--- src/rtl/fast_div_pkg.sv ---
// Shared types and width helpers for the iterative restoring divider.
package fast_div_pkg;

  typedef enum logic [1:0] {
    IDLE = 2'd0,
    BUSY = 2'd1,
    DONE = 2'd2
  } state_e;

  localparam int DEF_DIVIDEND_WIDTH = 8;
  localparam int DEF_DIVISOR_WIDTH  = 4;
  localparam int DEF_CNT_WIDTH      = $clog2(DEF_DIVIDEND_WIDTH);

  // Iteration counter width; never narrower than one bit.
  function automatic int cnt_width(input int n);
    return (n > 1) ? $clog2(n) : 1;
  endfunction

endpackage

--- src/rtl/fast_div_if.sv ---
// Operand and result handshakes of fast_div grouped as one bundle.
interface fast_div_if #(
  parameter int DIVIDEND_WIDTH = 8,
  parameter int DIVISOR_WIDTH  = 4
);
  logic                      io_in_valid;
  logic                      io_in_ready;
  logic [DIVIDEND_WIDTH-1:0] io_in_dividend;
  logic [DIVISOR_WIDTH-1:0]  io_in_divisor;
  logic                      io_out_valid;
  logic                      io_out_ready;
  logic [DIVIDEND_WIDTH-1:0] io_out_quot;
  logic [DIVISOR_WIDTH-1:0]  io_out_rem;
  logic                      io_out_divzero;

  modport master (
    output io_in_valid, io_in_dividend, io_in_divisor, io_out_ready,
    input  io_in_ready, io_out_valid, io_out_quot, io_out_rem, io_out_divzero
  );

  modport slave (
    input  io_in_valid, io_in_dividend, io_in_divisor, io_out_ready,
    output io_in_ready, io_out_valid, io_out_quot, io_out_rem, io_out_divzero
  );
endinterface

--- src/rtl/fast_div_step.sv ---
// One combinational restoring-division step: shift in a bit, trial-subtract.
module div_step #(
  parameter int DIVISOR_WIDTH = 4
) (
  input  logic [DIVISOR_WIDTH:0]   prem_i,
  input  logic                     bit_i,
  input  logic [DIVISOR_WIDTH-1:0] divisor_i,
  output logic [DIVISOR_WIDTH:0]   prem_o,
  output logic                     qbit_o
);
  logic [DIVISOR_WIDTH:0] shifted;

  always_comb begin
    shifted = {prem_i[DIVISOR_WIDTH-1:0], bit_i};
    // A set top bit means the shifted value already exceeds any divisor.
    qbit_o  = prem_i[DIVISOR_WIDTH] || (shifted >= {1'b0, divisor_i});
    prem_o  = qbit_o ? (shifted - {1'b0, divisor_i}) : shifted;
  end
endmodule

--- src/rtl/fast_div.sv ---
// Iterative unsigned divider: one quotient bit per clock, single op in flight.
module fast_div
  import fast_div_pkg::*;
#(
  parameter int DIVIDEND_WIDTH = DEF_DIVIDEND_WIDTH,
  parameter int DIVISOR_WIDTH  = DEF_DIVISOR_WIDTH
) (
  input  logic     clk,
  input  logic     reset,
  fast_div_if.slave bus
);
  localparam int                CW   = cnt_width(DIVIDEND_WIDTH);
  localparam logic [CW-1:0]     LAST = CW'(DIVIDEND_WIDTH - 1);

  state_e                    state_q, state_d;
  logic [DIVIDEND_WIDTH-1:0] quot_q, quot_d;
  logic [DIVISOR_WIDTH:0]    prem_q, prem_d;
  logic [DIVISOR_WIDTH-1:0]  divisor_q, divisor_d;
  logic [CW-1:0]             cnt_q, cnt_d;
  logic                      divzero_q, divzero_d;
  logic                      valid_q, valid_d;

  logic [DIVISOR_WIDTH:0]    prem_step;
  logic                      qbit_step;

  div_step #(.DIVISOR_WIDTH(DIVISOR_WIDTH)) u_step (
    .prem_i   (prem_q),
    .bit_i    (quot_q[DIVIDEND_WIDTH-1]),
    .divisor_i(divisor_q),
    .prem_o   (prem_step),
    .qbit_o   (qbit_step)
  );

  always_comb begin
    state_d   = state_q;
    quot_d    = quot_q;
    prem_d    = prem_q;
    divisor_d = divisor_q;
    cnt_d     = cnt_q;
    divzero_d = divzero_q;
    case (state_q)
      IDLE: begin
        if (bus.io_in_valid) begin
          divisor_d = bus.io_in_divisor;
          prem_d    = '0;
          cnt_d     = '0;
          divzero_d = (bus.io_in_divisor == '0);
          if (bus.io_in_divisor == '0) begin
            quot_d  = '1;
            state_d = DONE;
          end else begin
            quot_d  = bus.io_in_dividend;
            state_d = BUSY;
          end
        end
      end
      BUSY: begin
        // Quotient register doubles as the dividend shifter.
        prem_d = prem_step;
        quot_d = {quot_q[DIVIDEND_WIDTH-2:0], qbit_step};
        cnt_d  = cnt_q + 1'b1;
        if (cnt_q == LAST) state_d = DONE;
      end
      DONE: begin
        if (bus.io_out_ready) state_d = IDLE;
      end
      default: state_d = IDLE;
    endcase
    valid_d = (state_d == DONE);
  end

  always_ff @(posedge clk or negedge reset) begin
    if (!reset) begin
      state_q   <= IDLE;
      quot_q    <= '0;
      prem_q    <= '0;
      divisor_q <= '0;
      cnt_q     <= '0;
      divzero_q <= 1'b0;
      valid_q   <= 1'b0;
    end else begin
      state_q   <= state_d;
      quot_q    <= quot_d;
      prem_q    <= prem_d;
      divisor_q <= divisor_d;
      cnt_q     <= cnt_d;
      divzero_q <= divzero_d;
      valid_q   <= valid_d;
    end
  end

  assign bus.io_in_ready    = (state_q == IDLE);
  assign bus.io_out_valid   = valid_q;
  assign bus.io_out_quot    = quot_q;
  assign bus.io_out_rem     = prem_q[DIVISOR_WIDTH-1:0];
  assign bus.io_out_divzero = divzero_q;

endmodule

--- src/flat_wrapper.sv ---
// flat-port wrapper written by rule: the top's interface ports become plain ports
module fast_div_flat import fast_div_pkg::*;
#(
  parameter int DIVIDEND_WIDTH = DEF_DIVIDEND_WIDTH,
  parameter int DIVISOR_WIDTH  = DEF_DIVISOR_WIDTH
)
  (clk, reset, bus_io_in_valid, bus_io_in_dividend, bus_io_in_divisor, bus_io_out_ready, bus_io_in_ready, bus_io_out_valid, bus_io_out_quot, bus_io_out_rem, bus_io_out_divzero);
  fast_div_if #(.DIVIDEND_WIDTH(DIVIDEND_WIDTH), .DIVISOR_WIDTH(DIVISOR_WIDTH)) bus_i ();
  input  logic clk;
  input  logic reset;
  input wire logic [$bits(bus_i.io_in_valid)-1:0] bus_io_in_valid;
  input wire logic [$bits(bus_i.io_in_dividend)-1:0] bus_io_in_dividend;
  input wire logic [$bits(bus_i.io_in_divisor)-1:0] bus_io_in_divisor;
  input wire logic [$bits(bus_i.io_out_ready)-1:0] bus_io_out_ready;
  output wire logic [$bits(bus_i.io_in_ready)-1:0] bus_io_in_ready;
  output wire logic [$bits(bus_i.io_out_valid)-1:0] bus_io_out_valid;
  output wire logic [$bits(bus_i.io_out_quot)-1:0] bus_io_out_quot;
  output wire logic [$bits(bus_i.io_out_rem)-1:0] bus_io_out_rem;
  output wire logic [$bits(bus_i.io_out_divzero)-1:0] bus_io_out_divzero;
  assign bus_i.io_in_valid = bus_io_in_valid;
  assign bus_i.io_in_dividend = bus_io_in_dividend;
  assign bus_i.io_in_divisor = bus_io_in_divisor;
  assign bus_i.io_out_ready = bus_io_out_ready;
  assign bus_io_in_ready = bus_i.io_in_ready;
  assign bus_io_out_valid = bus_i.io_out_valid;
  assign bus_io_out_quot = bus_i.io_out_quot;
  assign bus_io_out_rem = bus_i.io_out_rem;
  assign bus_io_out_divzero = bus_i.io_out_divzero;
  fast_div #(.DIVIDEND_WIDTH(DIVIDEND_WIDTH), .DIVISOR_WIDTH(DIVISOR_WIDTH)) u_core (.clk(clk), .reset(reset), .bus(bus_i));
endmodule
--- config.mk ---
export PLATFORM = ihp-sg13g2
export DESIGN_NAME = fast_div_flat
export DESIGN_NICKNAME = d
export VERILOG_FILES = /design/src/rtl/fast_div_pkg.sv /design/src/rtl/fast_div_if.sv /design/src/rtl/fast_div_step.sv /design/src/rtl/fast_div.sv /design/src/flat_wrapper.sv
export SDC_FILE = /design/constraint.sdc
export NUM_CORES = 1
export LEC_CHECK = 0
export BUFFER_PORTS_ARGS = -buffer_cell sg13g2_buf_2
export CAP_MARGIN = 20
export CORE_UTILIZATION = 51
export CTS_BUF_LIST = sg13g2_buf_8
export CTS_CLUSTER_SIZE = 7
export DETAILED_ROUTE_END_ITERATION = 10
export PLACE_DENSITY = 0.79
export SKIP_LAST_GASP = 1
export SYNTH_ARGS = -nofsm -noshare
export SYNTH_HDL_FRONTEND = slang
export SYNTH_SLANG_ARGS = --single-unit
--- constraint.sdc ---
create_clock -name clk -period 1 [get_ports clk]
set_input_delay 0.1 -clock clk [delete_from_list [all_inputs] [get_ports clk]]
set_output_delay 0.1 -clock clk [all_outputs]
set_load 0.03 [all_outputs]
Yosys cells after proc, flatten, opt, wreduce, memory -nomap -nowiden
Index checks and enable logic that the tools add are counted.

Reduce and logical (&&, ||, !) cells: 6. Eq/ne operators: 5. Add/subtract/negate cells: 2. Multiplexer cells: 13. Magnitude comparators: 1.

Operator list (number): two-way mux 8 bit (2); case mux 8 bit (2 select lines) (1); two-way mux 5 bit (2); case mux 5 bit (2 select lines) (1); two-way mux 2 bit (4); case mux 2 bit (3 select lines) (1); case mux 3 bit (2 select lines) (1); greater-or-equal comparator 5 x 4 -> 1 bit (1); subtractor 5 x 4 -> 5 bit (1); equality test 2 bit (second input constant) (2); zero test 4 bit (1); AND reduction 2 bit (2); adder 3 x 1 -> 3 bit (second input constant) (1); equality test 3 bit (second input constant) (1); two-way mux 3 bit (1); equality test 2 x 1 -> 1 bit (second input constant) (1); zero test 2 bit (1); != test 2 bit (second input constant) (1); nonzero test 2 bit (1); logical OR 1 bit (1).

Input port bits: 16. Bits in registers: 24.

Longest topological paths before layout
Depth after elaboration: 5. Gate-level depth with buffers: 7.

Hierarchy
From an unflattened synthesis, not the netlist that was laid out.

Cell total of the unflattened synthesis: 148. Area, all modules: 2393.0 um^2.

Modules (own cells, without submodules): fast_div (area an instance 1921.2 um^2, times used 1, cells an instance 103, seq. area each 1126.7 um^2); div_step (area an instance 471.7 um^2, times used 1, cells an instance 45, seq. area each 0.0 um^2).

Least setup slack after synthesis
No wires, ideal clock.

Kind: register -> register. Start: register u_core.state_q[1]. End: register u_core.divisor_q[0]. Arrival: 920 ps. Data required time: 877 ps. Setup slack: -43 ps. Period minus slack after synthesis: 1043 ps. Stages on the path, launching flop included: 4. Setup time: 123 ps. Buffers on the path: 0. Cell sequence: dfrbpq_1 nor2_1 nand2_2 mux2_2.

Longest elaborated chain between the ends: 2.

RTL lines: start: declaration (RTL line fast_div.sv:15) `state_e state_q, state_d;`; start signal: assignment (RTL line fast_div.sv:82) `state_q <= state_d;`; zero test 2 bit; net bus_io_in_ready (RTL line flat_wrapper.sv:15) `output wire logic [$bits(bus_i.io_in_ready)-1:0] bus_io_in_ready;`; AND reduction 2 bit (no line); end signal: assignment (RTL line fast_div.sv:85) `divisor_q <= divisor_d;`; end: declaration (RTL line fast_div.sv:18) `logic [DIVISOR_WIDTH-1:0] divisor_q, divisor_d;`.

The timed path passes the listed nets, and every way through them passes these cells. A chain may end at the register's enable or synchronous reset.

Worst setup path in the final report
Start: register u_core.divisor_q[0]. End: register u_core.prem_q[4].

Longest elaborated chain between the ends: 4.

RTL lines: greater-or-equal comparator 5 x 4 -> 1 bit (RTL line fast_div_step.sv:16) `qbit_o = prem_i[DIVISOR_WIDTH] || (shifted >= {1'b0, divisor_i});`; logical OR 1 bit (RTL line fast_div_step.sv:16); two-way mux 5 bit (*) (RTL line fast_div_step.sv:17) `prem_o = qbit_o ? (shifted - {1'b0, divisor_i}) : shifted;`; case mux 5 bit (2 select lines) (*) (RTL line fast_div.sv:41) `case (state_q)`; end signal: assignment (RTL line fast_div.sv:84) `prem_q <= prem_d;`; end: declaration (RTL line fast_div.sv:17) `logic [DIVISOR_WIDTH:0] prem_q, prem_d;`.

Mark *: on every way between the ends. The rest lies on a longest branch, timed or not.

==> results_dict.tcl <==
set metrics [dict create \
    status "completed" \
    area_delta_synth_final_pct 29.3 \
    r2r_start "u_core.divisor_q[0]" \
    maxCapViolCount 0 \
    topRoutingLayerUsed "Metal4" \
    slew_violations 0 \
    tightest_slew_ns 0.223 \
    final_nets 258 \
    ys_types 32 \
    fp.dieArea_um2 11100 \
    dp_hpwl_um 4310 \
    first_global_vias 1390 \
    slew_headroom_pct 91.1 \
    synth_seq_cells 23 \
    synth_most_common_cell "o21ai_1" \
    setup_tns_ns 0 \
    clkSlewWorstSetupHoldPaths_ns 0.03 \
    via_per_inst 6.11 \
    skew_ns 0.00321 \
    antenna_left 0 \
    syn_avg_cell_area_um2 15.4 \
    hold_start "bus_io_in_divisor[3]" \
    setup_violations 0 \
    diodes 0 \
    crit_type "register to register" \
    ys_top_cells_by_count "28 x o21ai_1, 23 x dfrbpq_1, 20 x nand2_1" \
    htreeDepth 2 \
    finalHoldWorstSlack_ns 0.163 \
    multiInputGateArea_um2 1290 \
    drtIter0Drc 80 \
    wl_metal3_um 2300 \
    crit_fanout 6 \
    vias 1472 \
    synthCells 165 \
    critPathSlowestCell "dfrbpq_2" \
    crit_arrival_ns 1.02 \
    drive_gt1_share_pct 29.0 \
    die_x_um 106 \
    drv_fanout 0 \
    synth_area_leaders "dfrbpq_1 44%, o21ai_1 10%, nand2_1 5.7%, nand2b_1 4.3%, a21o_1 3.0%" \
    period_needed_ns 0.998 \
    netlist.area_leader.share_pct 44.4 \
    cts_root_buffer "buf_8" \
    p_per_area_nw_per_um2 1620 \
    hold_path_class "primary input to register" \
    rows 18 \
    dr.pass1.iters 4 \
    dp.cells 221 \
    wl_metal2_um 2930 \
    grt_usage_pct 7.04 \
    wire_per_inst_um 22.9 \
    period_share_pct 99.8 \
    p_leak_nw 116 \
    grt_max_degree 9 \
    cp-start-kind "register" \
    cts_buffers 5 \
    fp.dieH_um 106 \
    final.fill_count 228 \
    cpPeakStageDelay_ns 0.20 \
    yosysSeqAreaShare_pct 44.4 \
    max_freq_mhz 1000 \
    tap_cells 0 \
    cp_top_family "compound AO/OA/AOI/OAI gates" \
    clkLatencyLatePin_ns 0.14 \
    synth.largest_area_cell "dfrbpq_1" \
    rsz0062_at_grt "yes" \
    crit_start "u_core.divisor_q[0]" \
    cts_sinks 23 \
    ios 31 \
    cts_buffer_depth 2 \
    crit_buf_inv 2 \
    gp_congestion 0.487 \
    seq_area_um2 1140 \
    synth_area_um2 2540 \
    syn-num-nets 181 \
    grt_overflow 0 \
    route.detailed.drc 0 \
    cts_tree "built" \
    grt_first_pass_wirelength_um 8470 \
    finalHoldViolCount 0 \
    wl_metal4_um 304 \
    routed_wirelength_um 5530 \
    synth_warnings 1 \
    end_kind "register" \
    required_ns 1.02 \
    core_um2 4770 \
    crit_chain "nor2b_2, buf_1, o21ai_1, a21o_2, buf_2, a21o_1, nand3_1" \
    synthFlopType "dfrbpq_1" \
    ir_worst_vdd_mv 11.5 \
    stdcell_count 241 \
    start_util_pct 53.2 \
    port_buffers 30 \
    antenna_found_initial 0 \
]
## layout by cell type (no fill, tap or decap), drive strengths merged
cell,instances
nand3,8
and4,1
and2,1
a22oi,1
a21o,7
nand4,4
a221oi,3
nor2,8
inv,6
xnor2,2
buf,87
dfrbpq,23
or3,1
o21ai,28
nand2b,12
nor3,5
nand2,21
a21oi,5
nor2b,6
nand3b,1
nor4,4
or2,2
mux2,5
## final cells by class
| type | instances | area share [%] |
|---|---|---|
| clock buffers | 5 | 3.60 |
| clock inverters | 1 | 0.166 |
| inverters | 5 | 0.996 |
| multi-input cells | 125 | 39.2 |
| flip-flops and latches | 23 | 34.8 |
| repair buffers | 82 | 21.3 |
## path summary, 6_finish.rpt
| check | slack, ns | endpoint | cells after the start |
|---|---|---|---|
| hold / removal | 0.16 | u_core.divisor_q[3] | 2 |
| setup / recovery | 0.002 | u_core.prem_q[4] | 7 |
| hold reg to reg | 0.30 | u_core.bus.io_out_divzero | 2 |
| max in group asynchronous | 0.53 | u_core.prem_q[2] | 2 |
| setup reg to reg | 0.002 | u_core.prem_q[4] | 7 |
| min in group asynchronous | 0.18 | u_core.prem_q[1] | 1 |
## flip-flops by register name, summed over array words and instances, names as in the netlist
| register | cells |
|---|---|
| u_core.bus.io_out_divzero | 1 |
| u_core.bus.io_out_quot | 8 |
| u_core.cnt_q | 3 |
| u_core.divisor_q | 4 |
| u_core.prem_q | 5 |
| u_core.state_q | 2 |
## through the flow
| stage | power (W) | setup WS [ns] | util [%] | instance area [µm²] |
|---|---|---|---|---|
| 3_3_place_gp | 0.00427 | -0.0240 | 62.4 | 2970 |
| 5_1_grt | 0.00564 | -0.0811 | 68.8 | 3280 |
| 4_1_cts | 0.00511 | -0.0271 | 66.5 | 3170 |
| 3_5_place_dp | 0.00439 | -0.0703 | 62.4 | 2970 |
| 6_report | 0.00530 | 0.00168 | 68.8 | 3280 |
| 2_1_floorplan | 0.00373 | 0.0201 | - | 2540 |
## report_power, final
group          internal, W  switching (W)  total [W]
Combinational      0.00120        0.00138    0.00258
Clock             0.000371       0.000223   0.000594
Sequential         0.00187       0.000255    0.00213
Total              0.00345        0.00186    0.00530
## routing by layer
layer | vias up | GRT usage, %
Metal1 | 745 | -
Metal2 | 660 | 19.6
Metal4 | 0 | 0.133
Metal3 | 67 | 9.74
Metal5 | - | 0
## logic make-up (layout without fill, tap and decap cells)
kind of cell	after synthesis	after routing	share of synthesized area, %
AOI/OAI and AO/OA	44	44	17.7
muxes	5	5	3.65
and+or+nand+nor	74	74	26.5
DFF	23	23	44.4
xor gates and xnor gates	2	2	1.14
buffers and inverters	17	93	6.58
## what timing repair did
item / CTS / global route
setup buffers: 7 / 7
hold buffers: 0 / 0
endpoints found under the setup margin: 5 / 16
pin swaps: 9 / 10
gates resized for setup: 7 / 15
cloned: 0 / 0
No activity file was read; power rests on OpenSTA's default activity.
